The PDK used here is ASAP7 with modified .lib files: the timing, capacitance and power values were changed, while the .lef, .gds and wire RC files are unchanged. All results below are for the modified .lib, and differ from what the original PDK gives.

## src/rtl/mc_controller_pkg.sv

```systemverilog
// Shared definitions for the multi-cycle MIPS controller: FSM states, opcode/funct
// constants, datapath select codes and the instruction-class record.
package mc_defs;

  typedef enum logic [2:0] {FETCH, DECODE, EXEC, MEM, WB} mcState_t;

  localparam logic [5:0] OP_RTYPE = 6'b000000;
  localparam logic [5:0] OP_J     = 6'b000010;
  localparam logic [5:0] OP_JAL   = 6'b000011;
  localparam logic [5:0] OP_BEQ   = 6'b000100;
  localparam logic [5:0] OP_ORI   = 6'b001101;
  localparam logic [5:0] OP_LUI   = 6'b001111;
  localparam logic [5:0] OP_LW    = 6'b100011;
  localparam logic [5:0] OP_SW    = 6'b101011;

  localparam logic [5:0] FN_SLL  = 6'b000000;
  localparam logic [5:0] FN_JR   = 6'b001000;
  localparam logic [5:0] FN_ADD  = 6'b100000;
  localparam logic [5:0] FN_ADDU = 6'b100001;
  localparam logic [5:0] FN_SUB  = 6'b100010;
  localparam logic [5:0] FN_SUBU = 6'b100011;
  localparam logic [5:0] FN_AND  = 6'b100100;
  localparam logic [5:0] FN_OR   = 6'b100101;
  localparam logic [5:0] FN_SLT  = 6'b101010;

  localparam logic [2:0] ALU_ADD = 3'b000;
  localparam logic [2:0] ALU_SUB = 3'b001;
  localparam logic [2:0] ALU_OR  = 3'b010;
  localparam logic [2:0] ALU_AND = 3'b011;
  localparam logic [2:0] ALU_SLT = 3'b100;

  localparam logic [2:0] NPC_PC4    = 3'b000;
  localparam logic [2:0] NPC_BRANCH = 3'b001;
  localparam logic [2:0] NPC_JUMP   = 3'b010;
  localparam logic [2:0] NPC_JR     = 3'b110;

  localparam logic [1:0] REGDST_RT = 2'b00;
  localparam logic [1:0] REGDST_RD = 2'b01;
  localparam logic [1:0] REGDST_RA = 2'b10;

  localparam logic [1:0] M2R_ALU = 2'b00;
  localparam logic [1:0] M2R_MDR = 2'b01;
  localparam logic [1:0] M2R_PC  = 2'b10;

  // Exactly one field is set for any legal instruction; none for an illegal one.
  typedef struct packed {
    logic rType;
    logic jump;
    logic jal;
    logic jr;
    logic nop;
    logic ori;
    logic lui;
    logic lw;
    logic sw;
    logic beq;
  } instrClass_t;

  function automatic logic [2:0] functToAluCtr(input logic [5:0] funct);
    case (funct)
      FN_SUB, FN_SUBU: return ALU_SUB;
      FN_AND:          return ALU_AND;
      FN_OR:           return ALU_OR;
      FN_SLT:          return ALU_SLT;
      default:         return ALU_ADD;
    endcase
  endfunction

endpackage

```

## src/rtl/mc_controller_decode.sv

```systemverilog
// Combinational instruction classifier: maps op/funct to a one-hot class record and
// flags anything the controller cannot execute.
module mc_decode
  import mc_defs::*;
(
  input  logic [5:0]  op,
  input  logic [5:0]  funct,
  output instrClass_t instrClass,
  output logic        illegal
);

  always_comb begin
    instrClass = '0;
    illegal    = 1'b0;
    case (op)
      OP_RTYPE: begin
        case (funct)
          FN_ADD, FN_ADDU, FN_SUB, FN_SUBU,
          FN_AND, FN_OR, FN_SLT:           instrClass.rType = 1'b1;
          FN_JR:                           instrClass.jr    = 1'b1;
          FN_SLL:                          instrClass.nop   = 1'b1;
          default:                         illegal          = 1'b1;
        endcase
      end
      OP_J:    instrClass.jump = 1'b1;
      OP_JAL:  instrClass.jal  = 1'b1;
      OP_BEQ:  instrClass.beq  = 1'b1;
      OP_ORI:  instrClass.ori  = 1'b1;
      OP_LUI:  instrClass.lui  = 1'b1;
      OP_LW:   instrClass.lw   = 1'b1;
      OP_SW:   instrClass.sw   = 1'b1;
      default: illegal         = 1'b1;
    endcase
  end

endmodule

```

## src/rtl/mc_controller.sv

```systemverilog
// Multi-cycle MIPS control FSM with memory handshakes, bus timeout and illegal-op flagging.
// Optional MC_PERF_CNT_EN adds cycle_cnt/instr_cnt performance counters.
module mc_controller
  import mc_defs::*;
#(
  parameter int ALUCTR_W    = 3,
  parameter int NPC_SEL_W   = 3,
  parameter int TIMEOUT_CYC = 16
) (
  input  logic                 clk,
  input  logic                 reset,
  input  logic [5:0]           op,
  input  logic [5:0]           funct,
  input  logic                 alu_zero,
  input  logic                 imem_ready,
  input  logic                 dmem_ready,
  output logic                 imem_req,
  output logic                 dmem_req,
  output logic                 mem_we,
  output logic                 ir_we,
  output logic                 pc_we,
  output logic                 reg_we,
  output logic                 mdr_we,
  output logic [1:0]           reg_dst,
  output logic [1:0]           mem_to_reg,
  output logic                 alu_src,
  output logic                 ext_op,
  output logic                 imm_high,
  output logic [ALUCTR_W-1:0]  alu_ctr,
  output logic [NPC_SEL_W-1:0] npc_sel,
  output logic                 illegal,
  output logic                 bus_err
`ifdef MC_PERF_CNT_EN
  ,
  output logic [31:0]          cycle_cnt,
  output logic [31:0]          instr_cnt
`endif
);

  localparam int CntW = (TIMEOUT_CYC > 0) ? $clog2(TIMEOUT_CYC + 1) : 1;
  localparam logic [CntW-1:0] TmoLast = (TIMEOUT_CYC > 0) ? CntW'(TIMEOUT_CYC - 1) : '0;

  mcState_t        state, nextState;
  logic [CntW-1:0] waitCnt;
  instrClass_t     cls;
  logic            decIllegal;
  logic            waiting, timeout;

  mc_decode uDecode (
    .op         (op),
    .funct      (funct),
    .instrClass (cls),
    .illegal    (decIllegal)
  );

  // The current cycle is the TIMEOUT_CYC-th consecutive unanswered request cycle.
  assign waiting = ((state == FETCH) && !imem_ready) || ((state == MEM) && !dmem_ready);
  assign timeout = waiting && (TIMEOUT_CYC != 0) && (waitCnt == TmoLast);

  always_comb begin
    imem_req   = 1'b0;
    dmem_req   = 1'b0;
    mem_we     = 1'b0;
    ir_we      = 1'b0;
    pc_we      = 1'b0;
    reg_we     = 1'b0;
    mdr_we     = 1'b0;
    reg_dst    = REGDST_RT;
    mem_to_reg = M2R_ALU;
    alu_src    = 1'b0;
    ext_op     = 1'b0;
    imm_high   = 1'b0;
    alu_ctr    = ALUCTR_W'(ALU_ADD);
    npc_sel    = NPC_SEL_W'(NPC_PC4);
    illegal    = 1'b0;
    bus_err    = 1'b0;
    nextState  = state;
    if (!reset) begin
      case (state)
        FETCH: begin
          imem_req = 1'b1;
          if (imem_ready) begin
            ir_we     = 1'b1;
            pc_we     = 1'b1;
            nextState = DECODE;
          end else if (timeout) begin
            bus_err = 1'b1;
          end
        end
        DECODE: begin
          nextState = FETCH;
          if (decIllegal) begin
            illegal = 1'b1;
          end else if (cls.jump || cls.jal) begin
            pc_we   = 1'b1;
            npc_sel = NPC_SEL_W'(NPC_JUMP);
            if (cls.jal) begin
              reg_we     = 1'b1;
              reg_dst    = REGDST_RA;
              mem_to_reg = M2R_PC;
            end
          end else if (cls.jr) begin
            pc_we   = 1'b1;
            npc_sel = NPC_SEL_W'(NPC_JR);
          end else if (!cls.nop) begin
            nextState = EXEC;
          end
        end
        EXEC: begin
          nextState = FETCH;
          if (cls.rType) begin
            alu_ctr   = ALUCTR_W'(functToAluCtr(funct));
            nextState = WB;
          end else if (cls.ori) begin
            alu_src   = 1'b1;
            alu_ctr   = ALUCTR_W'(ALU_OR);
            nextState = WB;
          end else if (cls.lui) begin
            imm_high  = 1'b1;
            alu_src   = 1'b1;
            nextState = WB;
          end else if (cls.lw || cls.sw) begin
            alu_src   = 1'b1;
            ext_op    = 1'b1;
            nextState = MEM;
          end else if (cls.beq) begin
            alu_ctr = ALUCTR_W'(ALU_SUB);
            npc_sel = NPC_SEL_W'(NPC_BRANCH);
            pc_we   = alu_zero;
          end
        end
        MEM: begin
          dmem_req = 1'b1;
          mem_we   = cls.sw;
          if (dmem_ready) begin
            if (cls.lw) begin
              mdr_we    = 1'b1;
              nextState = WB;
            end else begin
              nextState = FETCH;
            end
          end else if (timeout) begin
            bus_err   = 1'b1;
            nextState = FETCH;
          end
        end
        WB: begin
          reg_we     = 1'b1;
          reg_dst    = cls.rType ? REGDST_RD : REGDST_RT;
          mem_to_reg = cls.lw ? M2R_MDR : M2R_ALU;
          nextState  = FETCH;
        end
        default: nextState = FETCH;
      endcase
    end
  end

  // A timeout re-enters FETCH, so clearing the counter on it also restarts the wait window.
  always_ff @(posedge clk) begin
    if (reset) begin
      state   <= FETCH;
      waitCnt <= '0;
    end else begin
      state <= nextState;
      if (waiting && !timeout && (TIMEOUT_CYC != 0)) begin
        waitCnt <= waitCnt + CntW'(1);
      end else begin
        waitCnt <= '0;
      end
    end
  end

`ifdef MC_PERF_CNT_EN
  logic retire;

  assign retire = (state != FETCH) && (nextState == FETCH) && !illegal && !bus_err;

  always_ff @(posedge clk) begin
    if (reset) begin
      cycle_cnt <= '0;
      instr_cnt <= '0;
    end else begin
      cycle_cnt <= cycle_cnt + 32'd1;
      if (retire) begin
        instr_cnt <= instr_cnt + 32'd1;
      end
    end
  end
`endif

endmodule

```

## config.mk

```make
export PLATFORM = asap7
export DESIGN_NAME = mc_controller
export DESIGN_NICKNAME = d
export VERILOG_FILES = /design/src/rtl/mc_controller_pkg.sv /design/src/rtl/mc_controller_decode.sv /design/src/rtl/mc_controller.sv
export SDC_FILE = /design/constraint.sdc
export NUM_CORES = 1
export LEC_CHECK = 0
export BC_NLDM_LIB_FILES = /design/modified/asap7sc7p5t_AO_RVT_FF_nldm_211120.lib /design/modified/asap7sc7p5t_INVBUF_RVT_FF_nldm_220122.lib /design/modified/asap7sc7p5t_OA_RVT_FF_nldm_211120.lib /design/modified/asap7sc7p5t_SIMPLE_RVT_FF_nldm_211120.lib /design/modified/asap7sc7p5t_SEQ_RVT_FF_nldm_220123.lib
export BUFFER_PORTS_ARGS = -buffer_cell BUFx2_ASAP7_75t_R
export CAP_MARGIN = 5
export CORE_MARGIN = 1
export CORE_UTILIZATION = 32
export CORNER = BC
export CTS_BUF_LIST = BUFx16f_ASAP7_75t_R
export CTS_CLUSTER_SIZE = 28
export DETAILED_ROUTE_END_ITERATION = 8
export PLACE_DENSITY = 0.63
export RECOVER_POWER = 25
export SYNTH_ARGS = -nofsm -noshare
export SYNTH_HDL_FRONTEND = slang
export SYNTH_SLANG_ARGS = --single-unit
```

## constraint.sdc

```tcl
# times in ps, capacitances in fF
create_clock -name clk -period 210 [get_ports clk]
set_input_delay 42 -clock clk [delete_from_list [all_inputs] [get_ports clk]]
set_output_delay 42 -clock clk [all_outputs]
set_load 0.5 [all_outputs]
```

## asap7_excerpts/config.mk

```make
# Some lines of asap7/config.mk
# The design's config.mk overrides what is set with ?=.
export DONT_USE_CELLS          = *x1p*_ASAP7* *xp*_ASAP7*
export DONT_USE_CELLS          += SDF* ICG*
export PLACE_DENSITY ?= 0.60
export MIN_ROUTING_LAYER       ?= M2
export MIN_CLK_ROUTING_LAYER   ?= M4
export MAX_ROUTING_LAYER       ?= M7
```

## asap7_excerpts/tech.lef

```lef
# Some lines of asap7/lef/asap7_tech_1x_201209.lef
LAYER M2
  TYPE ROUTING ;
  DIRECTION HORIZONTAL ;
  WIDTH 0.018 ;
  PITCH 0.045 0.036 ;
END M2
LAYER M3
  TYPE ROUTING ;
  DIRECTION VERTICAL ;
  PITCH 0.036 ;
  WIDTH 0.018 ;
END M3
LAYER M4
  TYPE ROUTING ;
  DIRECTION HORIZONTAL ;
  PITCH 0.048 ;
  WIDTH 0.024 ;
END M4
LAYER M5
  TYPE ROUTING ;
  DIRECTION VERTICAL ;
  PITCH 0.048 ;
  WIDTH 0.024 ;
END M5
LAYER M6
  TYPE ROUTING ;
  DIRECTION HORIZONTAL ;
  PITCH 0.064 ;
  WIDTH 0.032 ;
END M6
LAYER M7
  TYPE ROUTING ;
  DIRECTION VERTICAL ;
  PITCH 0.064 ;
  WIDTH 0.032 ;
  TYPE ROUTING ;
  DIRECTION VERTICAL ;
END M7
# Some lines of asap7/lef/asap7sc7p5t_28_R_1x_220121a.lef
SITE asap7sc7p5t
  CLASS CORE ;
  SIZE 0.054 BY 0.270 ;
END asap7sc7p5t
```

## asap7_excerpts/setRC.tcl

```tcl
# Some lines of asap7/setRC.tcl
# Resistance in kohm and capacitance in fF, per um of wire. Final timing uses extracted values instead.
set_layer_rc -layer M2 -resistance 4.62311E-02 -capacitance 1.84542E-01
set_layer_rc -layer M3 -resistance 3.63251E-02 -capacitance 1.53955E-01
set_layer_rc -layer M4 -resistance 2.03083E-02 -capacitance 1.89434E-01
set_layer_rc -layer M5 -resistance 1.93005E-02 -capacitance 1.71593E-01
set_layer_rc -layer M6 -resistance 1.18619E-02 -capacitance 1.76146E-01
set_layer_rc -layer M7 -resistance 1.25311E-02 -capacitance 1.47030E-01
set_wire_rc -signal -resistance 3.23151E-02 -capacitance 1.73323E-01
set_wire_rc -clock -resistance 5.13971E-02 -capacitance 1.44549E-01
```

## asap7_excerpts/modified/cells.lib

```liberty
/* Modified .lib (not the original ASAP7 values) */
/* Excerpt of the modified library that the flow read. Cells: for some kinds of gate, the type with
   the most total area after synthesis of run 1. It also covers part of the worst setup path after
   layout of run 1. Delay tables are given for some arcs of that path, cut to the rows and columns
   near its slews and loads. Of an arc's conditions, only those that set its delay on the path are
   kept. The other tables are samples, cut to their first index points. Units and nominal
   conditions, the same in each file, are given once. Everything else is left out. */
/* /design/modified/asap7sc7p5t_AO_RVT_FF_nldm_211120.lib (modified) */
library (asap7sc7p5t_AO_RVT_FF_nldm_211120) {
  delay_model : table_lookup;
  capacitive_load_unit (1,ff);
  leakage_power_unit : "1pW";
  time_unit : "1ps";
  voltage_unit : "1V";
  nom_voltage : 0.77;
  lu_table_template (delay_template_7x7_x1) {
    variable_1 : input_net_transition;
    variable_2 : total_output_net_capacitance;
  }
  cell (AO221x1_ASAP7_75t_R) {
    area : 0.1458;
    pin (Y) {
      direction : output;
      function : "(A1 * A2) + (B1 * B2) + (C)";
      max_capacitance : 46.08;
      timing () {
        related_pin : "A2";
        timing_sense : positive_unate;
        timing_type : combinational;
        when : "(A1 * !B1 * !B2 * !C)";
        cell_rise (delay_template_7x7_x1) {
          index_1 ("5, 10, 20, 40");
          index_2 ("0.72, 1.44, 2.88");
          values ( \
            "16.5783, 18.7349, 22.4149", \
            "17.3828, 19.5356, 23.2221", \
            "19.0114, 21.1571, 24.8228", \
            "21.7919, 23.975, 27.6893" \
          );
        }
      }
    }
    pin (A1) {
      direction : input;
      capacitance : 0.561106;
      rise_capacitance : 0.553062;
      fall_capacitance : 0.561106;
    }
    pin (A2) {
      direction : input;
      capacitance : 0.524527;
      rise_capacitance : 0.521484;
      fall_capacitance : 0.524527;
    }
    pin (B1) {
      direction : input;
      capacitance : 0.610365;
      rise_capacitance : 0.61035;
      fall_capacitance : 0.610365;
    }
    pin (B2) {
      direction : input;
      capacitance : 0.575217;
      rise_capacitance : 0.575217;
      fall_capacitance : 0.569787;
    }
    pin (C) {
      direction : input;
      capacitance : 0.571821;
      rise_capacitance : 0.563556;
      fall_capacitance : 0.571821;
    }
  }
  cell (AOI21x1_ASAP7_75t_R) {
    area : 0.11664;
    leakage_power () {
      value : 161.585;
    }
    pin (Y) {
      direction : output;
      function : "(!A1 * !B) + (!A2 * !B)";
      max_capacitance : 23.04;
    }
    pin (A1) {
      direction : input;
      capacitance : 1.32658;
      rise_capacitance : 1.30891;
      fall_capacitance : 1.32658;
    }
    pin (A2) {
      direction : input;
      capacitance : 1.16605;
      rise_capacitance : 1.16506;
      fall_capacitance : 1.16605;
    }
    pin (B) {
      direction : input;
      capacitance : 1.32853;
      rise_capacitance : 1.32853;
      fall_capacitance : 1.32587;
    }
  }
}
/* /design/modified/asap7sc7p5t_INVBUF_RVT_FF_nldm_220122.lib (modified) */
library (asap7sc7p5t_INVBUF_RVT_FF_nldm_211120) {
  lu_table_template (delay_template_7x7_x1) {
    variable_1 : input_net_transition;
    variable_2 : total_output_net_capacitance;
  }
  power_lut_template (power_template_7x7_x1) {
    variable_1 : input_transition_time;
    variable_2 : total_output_net_capacitance;
  }
  cell (BUFx2_ASAP7_75t_R) {
    area : 0.0729;
    leakage_power () {
      value : 95.6765;
    }
    pin (Y) {
      direction : output;
      function : "A";
      max_capacitance : 92.16;
    }
    pin (A) {
      direction : input;
      capacitance : 0.542419;
      rise_capacitance : 0.542419;
      fall_capacitance : 0.542104;
    }
  }
  cell (BUFx3_ASAP7_75t_R) {
    area : 0.08748;
    pin (Y) {
      direction : output;
      function : "A";
      max_capacitance : 92.16;
      timing () {
        related_pin : "A";
        timing_sense : positive_unate;
        timing_type : combinational;
        cell_rise (delay_template_7x7_x1) {
          index_1 ("5, 10, 20");
          index_2 ("1.44, 2.88, 5.76");
          values ( \
            "9.74324, 11.1474, 13.5815", \
            "11.0274, 12.4132, 14.8381", \
            "13.2934, 14.6958, 17.1313" \
          );
        }
      }
    }
    pin (A) {
      direction : input;
      capacitance : 0.651902;
      rise_capacitance : 0.651764;
      fall_capacitance : 0.651902;
    }
  }
  cell (INVx1_ASAP7_75t_R) {
    area : 0.04374;
    leakage_power () {
      value : 35.8778;
    }
    pin (Y) {
      direction : output;
      function : "!A";
      max_capacitance : 46.08;
      timing () {
        related_pin : "A";
        timing_sense : negative_unate;
        timing_type : combinational;
        cell_rise (delay_template_7x7_x1) {
          index_1 ("5, 10, 20");
          index_2 ("1.44, 2.88");
          values ( \
            "7.60293, 11.7043", \
            "9.38648, 13.4694", \
            "12.3634, 17.1995" \
          );
        }
      }
      internal_power () {
        related_pin : "A";
        rise_power (power_template_7x7_x1) {
          index_1 ("5, 10");
          index_2 ("0.72, 1.44, 2.88");
          values ( \
            "0.0858627, 0.0884307, 0.0905377", \
            "0.0826711, 0.0842166, 0.0857808" \
          );
        }
      }
    }
    pin (A) {
      direction : input;
      capacitance : 0.731576;
      rise_capacitance : 0.731535;
      fall_capacitance : 0.731576;
    }
  }
}
/* /design/modified/asap7sc7p5t_OA_RVT_FF_nldm_211120.lib (modified) */
library (asap7sc7p5t_OA_RVT_FF_nldm_211120) {
  lu_table_template (delay_template_7x7_x1) {
    variable_1 : input_net_transition;
    variable_2 : total_output_net_capacitance;
  }
  cell (OA21x2_ASAP7_75t_R) {
    area : 0.10206;
    leakage_power () {
      value : 176.406;
    }
    pin (Y) {
      direction : output;
      function : "(A1 * B) + (A2 * B)";
      max_capacitance : 92.16;
      timing () {
        related_pin : "A1";
        timing_sense : positive_unate;
        timing_type : combinational;
        cell_rise (delay_template_7x7_x1) {
          index_1 ("5, 10, 20");
          index_2 ("1.44, 2.88, 5.76");
          values ( \
            "12.3085, 14.3, 17.7112", \
            "13.4586, 15.4506, 18.8592", \
            "15.6636, 17.6351, 21.0368" \
          );
        }
      }
    }
    pin (A1) {
      direction : input;
      capacitance : 0.575072;
      rise_capacitance : 0.567412;
      fall_capacitance : 0.575072;
    }
    pin (A2) {
      direction : input;
      capacitance : 0.603096;
      rise_capacitance : 0.603096;
      fall_capacitance : 0.603032;
    }
    pin (B) {
      direction : input;
      capacitance : 0.591779;
      rise_capacitance : 0.591779;
      fall_capacitance : 0.585204;
    }
  }
}
/* /design/modified/asap7sc7p5t_SIMPLE_RVT_FF_nldm_211120.lib (modified) */
library (asap7sc7p5t_SIMPLE_RVT_FF_nldm_250407) {
  lu_table_template (delay_template_7x7) {
    variable_1 : input_net_transition;
    variable_2 : total_output_net_capacitance;
  }
  power_lut_template (power_template_7x7) {
    variable_1 : input_transition_time;
    variable_2 : total_output_net_capacitance;
  }
  cell (AND3x1_ASAP7_75t_R) {
    area : 0.08748;
    cell_leakage_power : 77.3788;
    leakage_power () {
      value : 77.3788;
    }
    pin (Y) {
      direction : output;
      function : "(A * B * C)";
      max_capacitance : 46.08;
      timing () {
        related_pin : "A";
        timing_sense : positive_unate;
        timing_type : combinational;
        cell_rise (delay_template_7x7) {
          index_1 ("5, 10");
          index_2 ("0.72, 1.44");
          values ( \
            "13.3086, 15.4715", \
            "14.3695, 16.5205" \
          );
        }
      }
    }
    pin (A) {
      direction : input;
      capacitance : 0.692521;
      rise_capacitance : 0.691567;
      fall_capacitance : 0.692521;
    }
    pin (B) {
      direction : input;
      capacitance : 0.649194;
      rise_capacitance : 0.649194;
      fall_capacitance : 0.637353;
    }
    pin (C) {
      direction : input;
      capacitance : 0.684142;
      rise_capacitance : 0.684142;
      fall_capacitance : 0.671487;
    }
  }
  cell (NAND2x1_ASAP7_75t_R) {
    area : 0.08748;
    cell_leakage_power : 75.2135;
    leakage_power () {
      value : 75.2135;
    }
    pin (Y) {
      direction : output;
      function : "(!A) + (!B)";
      max_capacitance : 46.08;
      timing () {
        related_pin : "A";
        timing_sense : negative_unate;
        timing_type : combinational;
        cell_fall (delay_template_7x7) {
          index_1 ("20, 40, 80");
          index_2 ("0.72, 1.44, 2.88");
          values ( \
            "4.96037, 6.20896, 8.41542", \
            "5.81374, 7.40435, 10.0635", \
            "6.46945, 8.62309, 12.1456" \
          );
        }
      }
    }
    pin (A) {
      direction : input;
      capacitance : 1.2732;
      rise_capacitance : 1.2732;
      fall_capacitance : 1.23347;
    }
    pin (B) {
      direction : input;
      capacitance : 1.27505;
      rise_capacitance : 1.27315;
      fall_capacitance : 1.27505;
    }
  }
  cell (NOR2x1_ASAP7_75t_R) {
    area : 0.08748;
    cell_leakage_power : 63.3046;
    leakage_power () {
      value : 63.3046;
    }
    pin (Y) {
      direction : output;
      function : "(!A * !B)";
      max_capacitance : 46.08;
      timing () {
        related_pin : "A";
        timing_sense : negative_unate;
        timing_type : combinational;
        cell_rise (delay_template_7x7) {
          index_1 ("5, 10");
          index_2 ("0.72, 1.44, 2.88");
          values ( \
            "6.6585, 8.51233, 12.1382", \
            "7.85451, 9.76751, 13.4115" \
          );
        }
      }
    }
    pin (A) {
      direction : input;
      capacitance : 0.958707;
      rise_capacitance : 0.92642;
      fall_capacitance : 0.958707;
    }
    pin (B) {
      direction : input;
      capacitance : 0.971687;
      rise_capacitance : 0.971687;
      fall_capacitance : 0.969962;
    }
  }
  cell (OR3x2_ASAP7_75t_R) {
    area : 0.10206;
    pin (Y) {
      direction : output;
      function : "(A) + (B) + (C)";
      max_capacitance : 92.16;
      timing () {
        related_pin : "C";
        timing_sense : positive_unate;
        timing_type : combinational;
        cell_fall (delay_template_7x7) {
          index_1 ("10, 20");
          index_2 ("1.44, 2.88, 5.76, 11.52");
          values ( \
            "27.3496, 30.5016, 35.5932, 44.1608", \
            "29.1848, 32.3326, 37.4318, 45.989" \
          );
        }
      }
    }
    pin (A) {
      direction : input;
      capacitance : 0.700391;
      rise_capacitance : 0.700391;
      fall_capacitance : 0.699284;
    }
    pin (B) {
      direction : input;
      capacitance : 0.656053;
      rise_capacitance : 0.643382;
      fall_capacitance : 0.656053;
    }
    pin (C) {
      direction : input;
      capacitance : 0.688447;
      rise_capacitance : 0.674494;
      fall_capacitance : 0.688447;
    }
  }
  cell (OR4x1_ASAP7_75t_R) {
    area : 0.10206;
    cell_leakage_power : 148.19;
    leakage_power () {
      value : 148.19;
    }
    pin (Y) {
      direction : output;
      function : "(A) + (B) + (C) + (D)";
      max_capacitance : 46.08;
      internal_power () {
        related_pin : "D";
        rise_power (power_template_7x7) {
          index_1 ("5, 10");
          index_2 ("0.72, 1.44");
          values ( \
            "0.224847, 0.232168", \
            "0.2229, 0.230342" \
          );
        }
      }
    }
    pin (A) {
      direction : input;
      capacitance : 0.702915;
      rise_capacitance : 0.702915;
      fall_capacitance : 0.701257;
    }
    pin (B) {
      direction : input;
      capacitance : 0.6566;
      rise_capacitance : 0.644294;
      fall_capacitance : 0.6566;
    }
    pin (C) {
      direction : input;
      capacitance : 0.655197;
      rise_capacitance : 0.641643;
      fall_capacitance : 0.655197;
    }
    pin (D) {
      direction : input;
      capacitance : 0.674574;
      rise_capacitance : 0.659837;
      fall_capacitance : 0.674574;
    }
  }
  cell (XOR2x2_ASAP7_75t_R) {
    area : 0.16038;
    cell_leakage_power : 257.084;
    leakage_power () {
      value : 257.084;
    }
    pin (Y) {
      direction : output;
      function : "(A * !B) + (!A * B)";
      max_capacitance : 92.16;
      timing () {
        related_pin : "A";
        timing_sense : non_unate;
        timing_type : combinational;
        cell_rise (delay_template_7x7) {
          index_1 ("5, 10");
          index_2 ("1.44, 2.88, 5.76");
          values ( \
            "19.0114, 21.1391, 24.7611", \
            "20.2191, 22.3502, 25.9714" \
          );
        }
      }
    }
    pin (A) {
      direction : input;
      capacitance : 0.896243;
      rise_capacitance : 0.826847;
      fall_capacitance : 0.896243;
    }
    pin (B) {
      direction : input;
      capacitance : 0.973566;
      rise_capacitance : 0.973566;
      fall_capacitance : 0.96768;
    }
  }
}
/* /design/modified/asap7sc7p5t_SEQ_RVT_FF_nldm_220123.lib (modified) */
library (asap7sc7p5t_SEQ_RVT_FF_nldm_220123) {
  lu_table_template (delay_template_7x7) {
    variable_1 : input_net_transition;
    variable_2 : total_output_net_capacitance;
  }
  power_lut_template (passive_power_template_7x1) {
    variable_1 : input_transition_time;
  }
  cell (DFFHQNx1_ASAP7_75t_R) {
    area : 0.2916;
    leakage_power () {
      value : 186.866;
    }
    pin (QN) {
      direction : output;
      function : "IQN";
      max_capacitance : 46.08;
      timing () {
        related_pin : "CLK";
        timing_sense : non_unate;
        timing_type : rising_edge;
        cell_rise (delay_template_7x7) {
          index_1 ("5, 10, 20");
          index_2 ("1.44, 2.88");
          values ( \
            "37.0862, 42.5329", \
            "38.6193, 44.0722", \
            "41.225, 46.6707" \
          );
        }
      }
    }
    pin (CLK) {
      direction : input;
      capacitance : 0.51157;
      rise_capacitance : 0.5071;
      fall_capacitance : 0.51157;
      internal_power () {
        when : "(!D * !QN)";
        fall_power (passive_power_template_7x1) {
          index_1 ("5, 10");
          values ( \
            "0.671543, 0.666122" \
          );
        }
      }
    }
    pin (D) {
      direction : input;
      capacitance : 0.608923;
      rise_capacitance : 0.608923;
      fall_capacitance : 0.606871;
    }
    ff (IQN,IQNN) {
      clocked_on : "CLK";
      next_state : "!D";
    }
  }
}
```

(results with the modified .lib)
# Cells and area after synthesis of run 1, for the excerpt's cell types
# lib_cell n area_um2
set synth_cell_usage {}
lappend synth_cell_usage {DFFHQNx1 8 2.333}
lappend synth_cell_usage {INVx1 24 1.050}
lappend synth_cell_usage {OR4x1 9 0.919}
lappend synth_cell_usage {AND3x1 10 0.875}
lappend synth_cell_usage {OA21x2 8 0.816}
lappend synth_cell_usage {NOR2x1 9 0.787}
lappend synth_cell_usage {NAND2x1 5 0.437}
lappend synth_cell_usage {AOI21x1 3 0.350}
lappend synth_cell_usage {BUFx2 4 0.292}
lappend synth_cell_usage {XOR2x2 1 0.160}
lappend synth_cell_usage {AO221x1 1 0.146}
lappend synth_cell_usage {OR3x2 1 0.102}
lappend synth_cell_usage {{other types (11)} 42 4.359}
lappend synth_cell_usage {total 125 12.626}

# Slew, load and delay along the final worst setup path of run 1
# With extracted wires. A load is pins plus wire; the timer also models wire resistance, so a delay can differ from the table's value at that load.
dict set report layout_launch {
  path_type {register -> output}
  launch_clock_arrival_ps 21.7
}
# lib_cell arc edge_in_out wire_delay_in_ps input_slew_ps fanout load_cap_fF cell_delay_ps t_out_ps
set layout_path_arcs {}
lappend layout_path_arcs {DFFHQNx1 {CLK to QN} {rise to rise} 0.0 4.7 2 2.42 40.6 62.3}
lappend layout_path_arcs {NAND2x1 {A to Y} {rise to fall} 0.3 23.5 2 1.89 7.0 69.7}
lappend layout_path_arcs {OR3x2 {C to Y} {fall to fall} 0.3 10.0 4 3.41 31.2 101.2}
lappend layout_path_arcs {OR5x1 {B to Y} {fall to fall} 0.5 17.1 2 1.79 37.1 138.8}
lappend layout_path_arcs {INVx1 {A to Y} {fall to rise} 0.2 18.8 2 1.44 12.0 151.0}
lappend layout_path_arcs {AO221x1 {A2 to Y} {rise to rise} 0.1 14.5 1 0.69 18.0 169.1}
lappend layout_path_arcs {BUFx3 {A to Y} {rise to rise} 0.0 7.9 1 0.73 9.8 178.9}
dict set report layout_capture {
  arrival_ps 179.0
  t_required_ps 168.0
  setup_slack_ps -11.0
}

(results with the modified .lib)
==> impl_metrics.toml, run 1 <==
[outcome]
status = "finished, violations left"
violations = "negative setup slack"

[clock_tree]
htreeDepth = 1
cts_tree = "done"
cts_hold_buf = 0
cts_sinks = 8
root_buffer = "BUFx16f"
clk_pin_slew_ps = 5
cts_buffers = 3
cts_max_path_buffers = 2
clk_latency_ps = 22

[sta]
final.setup_skew_ps = 0.571
tightest_slew_ps = 36.3
finalSetupTns_ps = -30.4
slew_headroom = 0.887
rsz0062_at_grt = "yes"
whs_ps = 41.5
min_period_ps = 221
hold_viol = 0
finalMaxSlewViolations = 0
layout_setup_ws_ps = -11.0
setup_violations = 4
finalCritPeriodShare = 1.05
clock.fmax_mhz = 4530

[drt]
routedWlPerCell_um = 1.48
drt-m2-wl_um = 124
wl_m4_um = 30
route.m3.wl_um = 174
final_antenna_net_count = 0
vias = 1379
drt-total-wl_um = 348
vias_per_cell = 5.87
drc = 0
drtIter0Drc = 16
drtPass1Iterations = 2

[grt]
first_global_vias = 1412
grt_overflow = 0
grt_max_degree = 9
grt_usage = 0.0647
grt_pass1_wl_um = 579

[synthesis]
synth-seq-area-share = 0.185
syn-cell-area_um2 = 12.6
synth_seq_cells = 8
syn_inst = 125
ys_warn_count = 1
syn_avg_cell_area_um2 = 0.101
synth_cell_types = 23
syn_nets = 142

[power_and_ir_drop]
power.density_mw_per_mm2 = 11700
ir_drop_mv = 4.18
leakage_nw = 19.6

[placement]
dp_hpwl_um = 286
portBuffers = 38
gp_congestion = 0.510
placement.cell_area_um2 = 18.2

[setup_path]
cp_cell_sequence = "NAND2x1 > OR3x2 > OR5x1 > INVx1 > AO221x1 > BUFx3"
reg2regPathDepth = 7
crit_cells = 6
timing.rr.end = "state[1]"
path_buf_inv = 2
max_stage_delay_ps = 41
reg2reg_slack_ps = 44
crit_type = "flip-flop to primary output"
arrival_ps = 179
crit_path_start_kind = "flip-flop"
cp_top_family = "simple AND/OR/NAND/NOR gates"
critPathRequiredTime_ps = 168
r2r_start = "state[2]"
crit_fanout = 4
cp_slowest_cell = "DFFHQNx1"
endpoint_kind = "primary output"

[floorplan]
start_util = 0.342
dieWidth_um = 8.28
row_count = 22
core_area_um2 = 36.9
ios = 39
die_y_um = 8.28
dieArea_um2 = 68.6

[worst_hold_path]
holdPathEnd = "waitCnt[3]"
holdCritPathClass = "flip-flop to flip-flop"
min-delay-start = "waitCnt[3]"
hold_path_depth = 2

[final_layout]
layout_commonest_cell = "BUFx3"
syn_to_final_growth_pct = 61.6
final_cell_area_um2 = 20.4
antenna_cells = 0
drive_gt1_frac = 0.539
finalCoreUtilization = 0.553
mostFrequentLayoutCells = "BUFx3, BUFx2, INVx1"
nets = 210

[run]
maxCapViolations = 0
-- timing repair --
item                                    in CTS  in global routing
endpoints found under the setup margin       9                  9
pin swaps                                    8                  5
gates resized for setup                     13                 10
setup buffers                                4                  4
-- stage by stage --
step	setup slack, ps	cells	power, mW
5_1_grt	-15.8	235	0.245
3_5_place_dp	-8.55	225	0.121
3_3_place_gp	-6.02	225	0.120
4_1_cts	-9.58	232	0.237
6_report	-11.0	235	0.238
2_1_floorplan	-5.29	125	0.0993
-- registers in the layout (all words and copies together) (netlist names) --
name	cells
state	3
waitCnt	5
-- how the worst max path moves through the flow --
stage              from         end
6_report       state[0]       pc_we
5_1_grt        state[0]       pc_we
4_1_cts        state[2]       pc_we
3_5_place_dp      op[4]  alu_ctr[0]
3_3_place_gp      op[4]  alu_ctr[0]
2_1_floorplan     op[5]  alu_ctr[0]
-- layout make-up --
class                           count  area (um2)
Timing Repair Buffer               69        5.88
Fill cell                         212        16.5
Tap cell                           44        1.28
Sequential cell                     8        2.33
Clock buffer                        3       0.962
Inverter                           24        1.08
Multi-Input combinational cell     87        8.86
-- logic make-up (layout without fill, tap and decap cells) --
family,Yosys count,after routing,share of synthesized area
flip-flops,8,8,0.185
XOR/XNOR,1,1,0.0127
buffers and inverters,30,96,0.129
AND/OR/NAND/NOR,68,68,0.506
AO/OA/AOI/OAI,18,18,0.167
-- power breakdown --
| part | switching (mW) | internal, mW | total (mW) | leakage (nW) |
|---|---|---|---|---|
| registers | 0.00267 | 0.0574 | 0.0601 | 1.62 |
| logic | 0.0361 | 0.0285 | 0.0646 | 16.9 |
| clock network | 0.0304 | 0.0831 | 0.114 | 1.08 |
| total | 0.0692 | 0.169 | 0.238 | 19.6 |
-- layer usage --
layer	track usage	vias to the layer above	share of wire
M1	-	572	-
M2	0.123	701	0.36
M3	0.138	82	0.50
M4	0.0250	24	0.086
M5	0.0275	0	0.052
M6	0	0	0
M7	0	-	0
-- tightest hold or removal path, stage by stage, from the launching register on --
cell and delay, ps:
DFFHQNx1 37, NAND2x1 5, AND3x1 9
-- cell usage after synthesis --
cell,instances,area [um2]
AND2x2,8,0.700
AND3x1,10,0.875
AND4x1,4,0.408
AND5x1,3,0.350
AO221x1,1,0.146
AO32x1,1,0.117
AOI21x1,3,0.350
BUFx2,4,0.292
BUFx6f,2,0.292
DFFHQNx1,8,2.33
INVx1,24,1.05
NAND2x1,5,0.437
NOR2x1,9,0.787
OA211x2,2,0.233
OA21x2,8,0.816
OA31x2,1,0.219
OAI21x1,2,0.233
OR2x2,5,0.437
OR3x1,9,0.787
OR3x2,1,0.102
OR4x1,9,0.919
OR5x1,5,0.583
XOR2x2,1,0.160
Power figures use the tool's default switching activity.
==> run 2, diff against run 1 <==
--- a/config.mk
+++ b/config.mk
@@ -5,6 +5,7 @@
 export SDC_FILE = /design/constraint.sdc
 export NUM_CORES = 1
 export LEC_CHECK = 0
+export ABC_AREA = 1
 export BC_NLDM_LIB_FILES = /design/modified/asap7sc7p5t_AO_RVT_FF_nldm_211120.lib /design/modified/asap7sc7p5t_INVBUF_RVT_FF_nldm_220122.lib /design/modified/asap7sc7p5t_OA_RVT_FF_nldm_211120.lib /design/modified/asap7sc7p5t_SIMPLE_RVT_FF_nldm_211120.lib /design/modified/asap7sc7p5t_SEQ_RVT_FF_nldm_220123.lib
 export BUFFER_PORTS_ARGS = -buffer_cell BUFx2_ASAP7_75t_R
 export CAP_MARGIN = 5
@@ -14,7 +15,7 @@
 export CTS_BUF_LIST = BUFx16f_ASAP7_75t_R
 export CTS_CLUSTER_SIZE = 28
 export DETAILED_ROUTE_END_ITERATION = 8
-export PLACE_DENSITY = 0.63
+export PLACE_DENSITY = 0.62
 export RECOVER_POWER = 25
 export SYNTH_ARGS = -nofsm -noshare
 export SYNTH_HDL_FRONTEND = slang
(results with the modified .lib)
==> impl_metrics.toml, run 2 <==
[setup_path]
worst_setup_path_startpoint = "state[1]"
arrival_ps = 163
reg2reg_slack_ps = 67
r2r_start = "state[1]"
crit_fanout = 4
timing.rr.end = "waitCnt[2]"
crit_path_start_kind = "flip-flop"
endpoint_kind = "primary output"
crit_type = "flip-flop to primary output"
reg2regPathDepth = 6
critPathRequiredTime_ps = 168

[clock_tree]
cts_max_path_buffers = 2
cts_sinks = 8
clk_latency_ps = 22
htreeDepth = 1
cts_buffers = 3
cts_hold_buf = 0
clk_pin_slew_ps = 5
cts_tree = "done"
root_buffer = "BUFx16f"

[final_layout]
largest_register_ffs = 5
fill_cells = 240
antenna_cells = 0
drive_gt1_frac = 0.413
nets = 198
layout_commonest_cell = "BUFx2"
syn_to_final_growth_pct = 37.5
top_regs = "waitCnt: 5 flops, state: 3 flops"
largest_register = "waitCnt"
mostFrequentLayoutCells = "BUFx2, NOR2x1, INVx1"

[floorplan]
core_area_um2 = 43.0
die_y_um = 8.67
start_util = 0.331
dieArea_um2 = 75.2
dieWidth_um = 8.67
row_count = 24
ios = 39

[sta]
clock.fmax_mhz = 4880
setup_violations = 0
layout_setup_ws_ps = 5.23
min_period_ps = 205
finalMaxSlewViolations = 0
tightest_slew_ps = 33.1
hold_viol = 0
slew_headroom = 0.897
whs_ps = 29.9
final.setup_skew_ps = 0.763
finalCritPeriodShare = 0.975

[placement]
gp_congestion = 0.504
portBuffers = 38
pre_cts_ws_ps = 21.5
dp_hpwl_um = 262

[synthesis]
synth_compound_area_frac = 0.161
synth.most_common_cell = "NOR2x1"
synth_simple_gate_area_frac = 0.554
synthTopCellsByArea = "NOR2x1, DFFHQNx1, NAND2x1"
synthAdderAreaFrac = 0
ys_warn_count = 1
synthTopCellsByCount = "NOR2x1, INVx1, NAND2x1"
syn_inst = 137
async_reset_ff_frac = 0
synth-seq-area-share = 0.164
syn_avg_cell_area_um2 = 0.104
synth_top_cell_by_area = "NOR2x1"
synth_top_area_frac = 0.166
syn_nets = 154
synth_xor_area_frac = 0.0225
synth_cell_types = 27
synth_comb_area_leader = "simple AND/OR/NAND/NOR gates"
syn-cell-area_um2 = 14.2
synth_seq_cells = 8
ys.flop_type = "DFFHQNx1"

[power_and_ir_drop]
swShare = 0.319
ir_drop_mv = 2.62
switchingPower_mw = 0.0747
power.density_mw_per_mm2 = 11900
leakage_nw = 14.8
power_frac_seq = 0.264
power.internal_mw = 0.159
combPwrFrac = 0.251
clock_power_share = 0.485

[grt]
grt_overflow = 0
grt_usage = 0.0523
grt_max_degree = 7
grt_pass1_wl_um = 502
first_global_vias = 1211

[worst_hold_path]
hold_path_depth = 2
min-delay-start = "reset"
holdPathEnd = "state[2]"
holdCritPathClass = "primary input to flip-flop"

[drt]
drtIter0Drc = 7
vias_per_cell = 5.35
vias = 1215
final_antenna_net_count = 0
drc = 0
drtPass1Iterations = 2
drt-total-wl_um = 296
routedWlPerCell_um = 1.30

[outcome]
status = "complete, no violations"

[run]
maxCapViolations = 0
[run 2: layout make-up]
cell class	instances	area (um2)	share of cell area
clock buffers	3	0.962	0.0491
inverters	29	1.34	0.0685
multi-input cells	99	10.5	0.536
flip-flops and latches	8	2.38	0.121
well taps	48	1.40	0.0715
repair buffers	40	3.00	0.153
[run 2: critical path: stages, from the launching register on]
cell and delay [ps]:
DFFHQNx2 45, BUFx6f 15, NOR2x2 12, NAND2x2 9
INVx4 8, AND4x2 24, INVx1 9, OAI21x1 5
BUFx2 11
[run 2: layer usage]
layer,global-route usage,vias to the layer above,wire length (um)
M2,0.0969,613,105
M3,0.100,61,136
M5,0.0243,0,16
M6,0,0,0
M4,0.0351,20,37
M7,0,-,0
M1,-,521,-
[run 2: stage by stage]
| stage | TNS [ps] | area [um2] | cells | power, mW | util |
|---|---|---|---|---|---|
| 4_1_cts | 0 | 19.4 | 226 | 0.235 | 0.451 |
| 3_3_place_gp | 0 | 18.4 | 223 | 0.120 | 0.428 |
| 2_1_floorplan | 0 | 14.2 | 137 | 0.102 | - |
| 6_report | 0 | 19.6 | 227 | 0.234 | 0.455 |
| 3_5_place_dp | 0 | 18.4 | 223 | 0.120 | 0.428 |
| 5_1_grt | -0.0486 | 19.6 | 227 | 0.242 | 0.455 |
[run 2: cells by family (layout without fill, tap and decap cells)]
| logic type | count (synthesis) | count (layout) |
|---|---|---|
| buffers and inverters | 30 | 72 |
| AND/OR/NAND/NOR | 78 | 78 |
| flip-flops | 8 | 8 |
| XOR/XNOR | 2 | 2 |
| AO/OA/AOI/OAI | 19 | 19 |
[run 2: timing repair]
item	in CTS	in global routing
setup endpoints to repair	1	3
gates resized for setup	1	2
setup buffers	0	1
[run 2: worst max path at each step]
stage,end,slack [ps],depth (start not counted)
after floorplan,bus_err,38,6
after global placement,bus_err,23,7
after detailed placement,bus_err,22,7
after CTS,bus_err,0.4,7
after global routing,alu_ctr[0],-0.05,8
final,alu_ctr[0],5,8
[run 2: power groups by stage]
| stage | clock (mW) | combinational [mW] | sequential [mW] |
|---|---|---|---|
| floorplan | 0 | 0.0402 | 0.0621 |
| global placement | 0 | 0.0571 | 0.0625 |
| detailed placement | 0 | 0.0573 | 0.0625 |
| CTS | 0.115 | 0.0575 | 0.0620 |
| global route | 0.118 | 0.0622 | 0.0620 |
| finish | 0.114 | 0.0587 | 0.0618 |
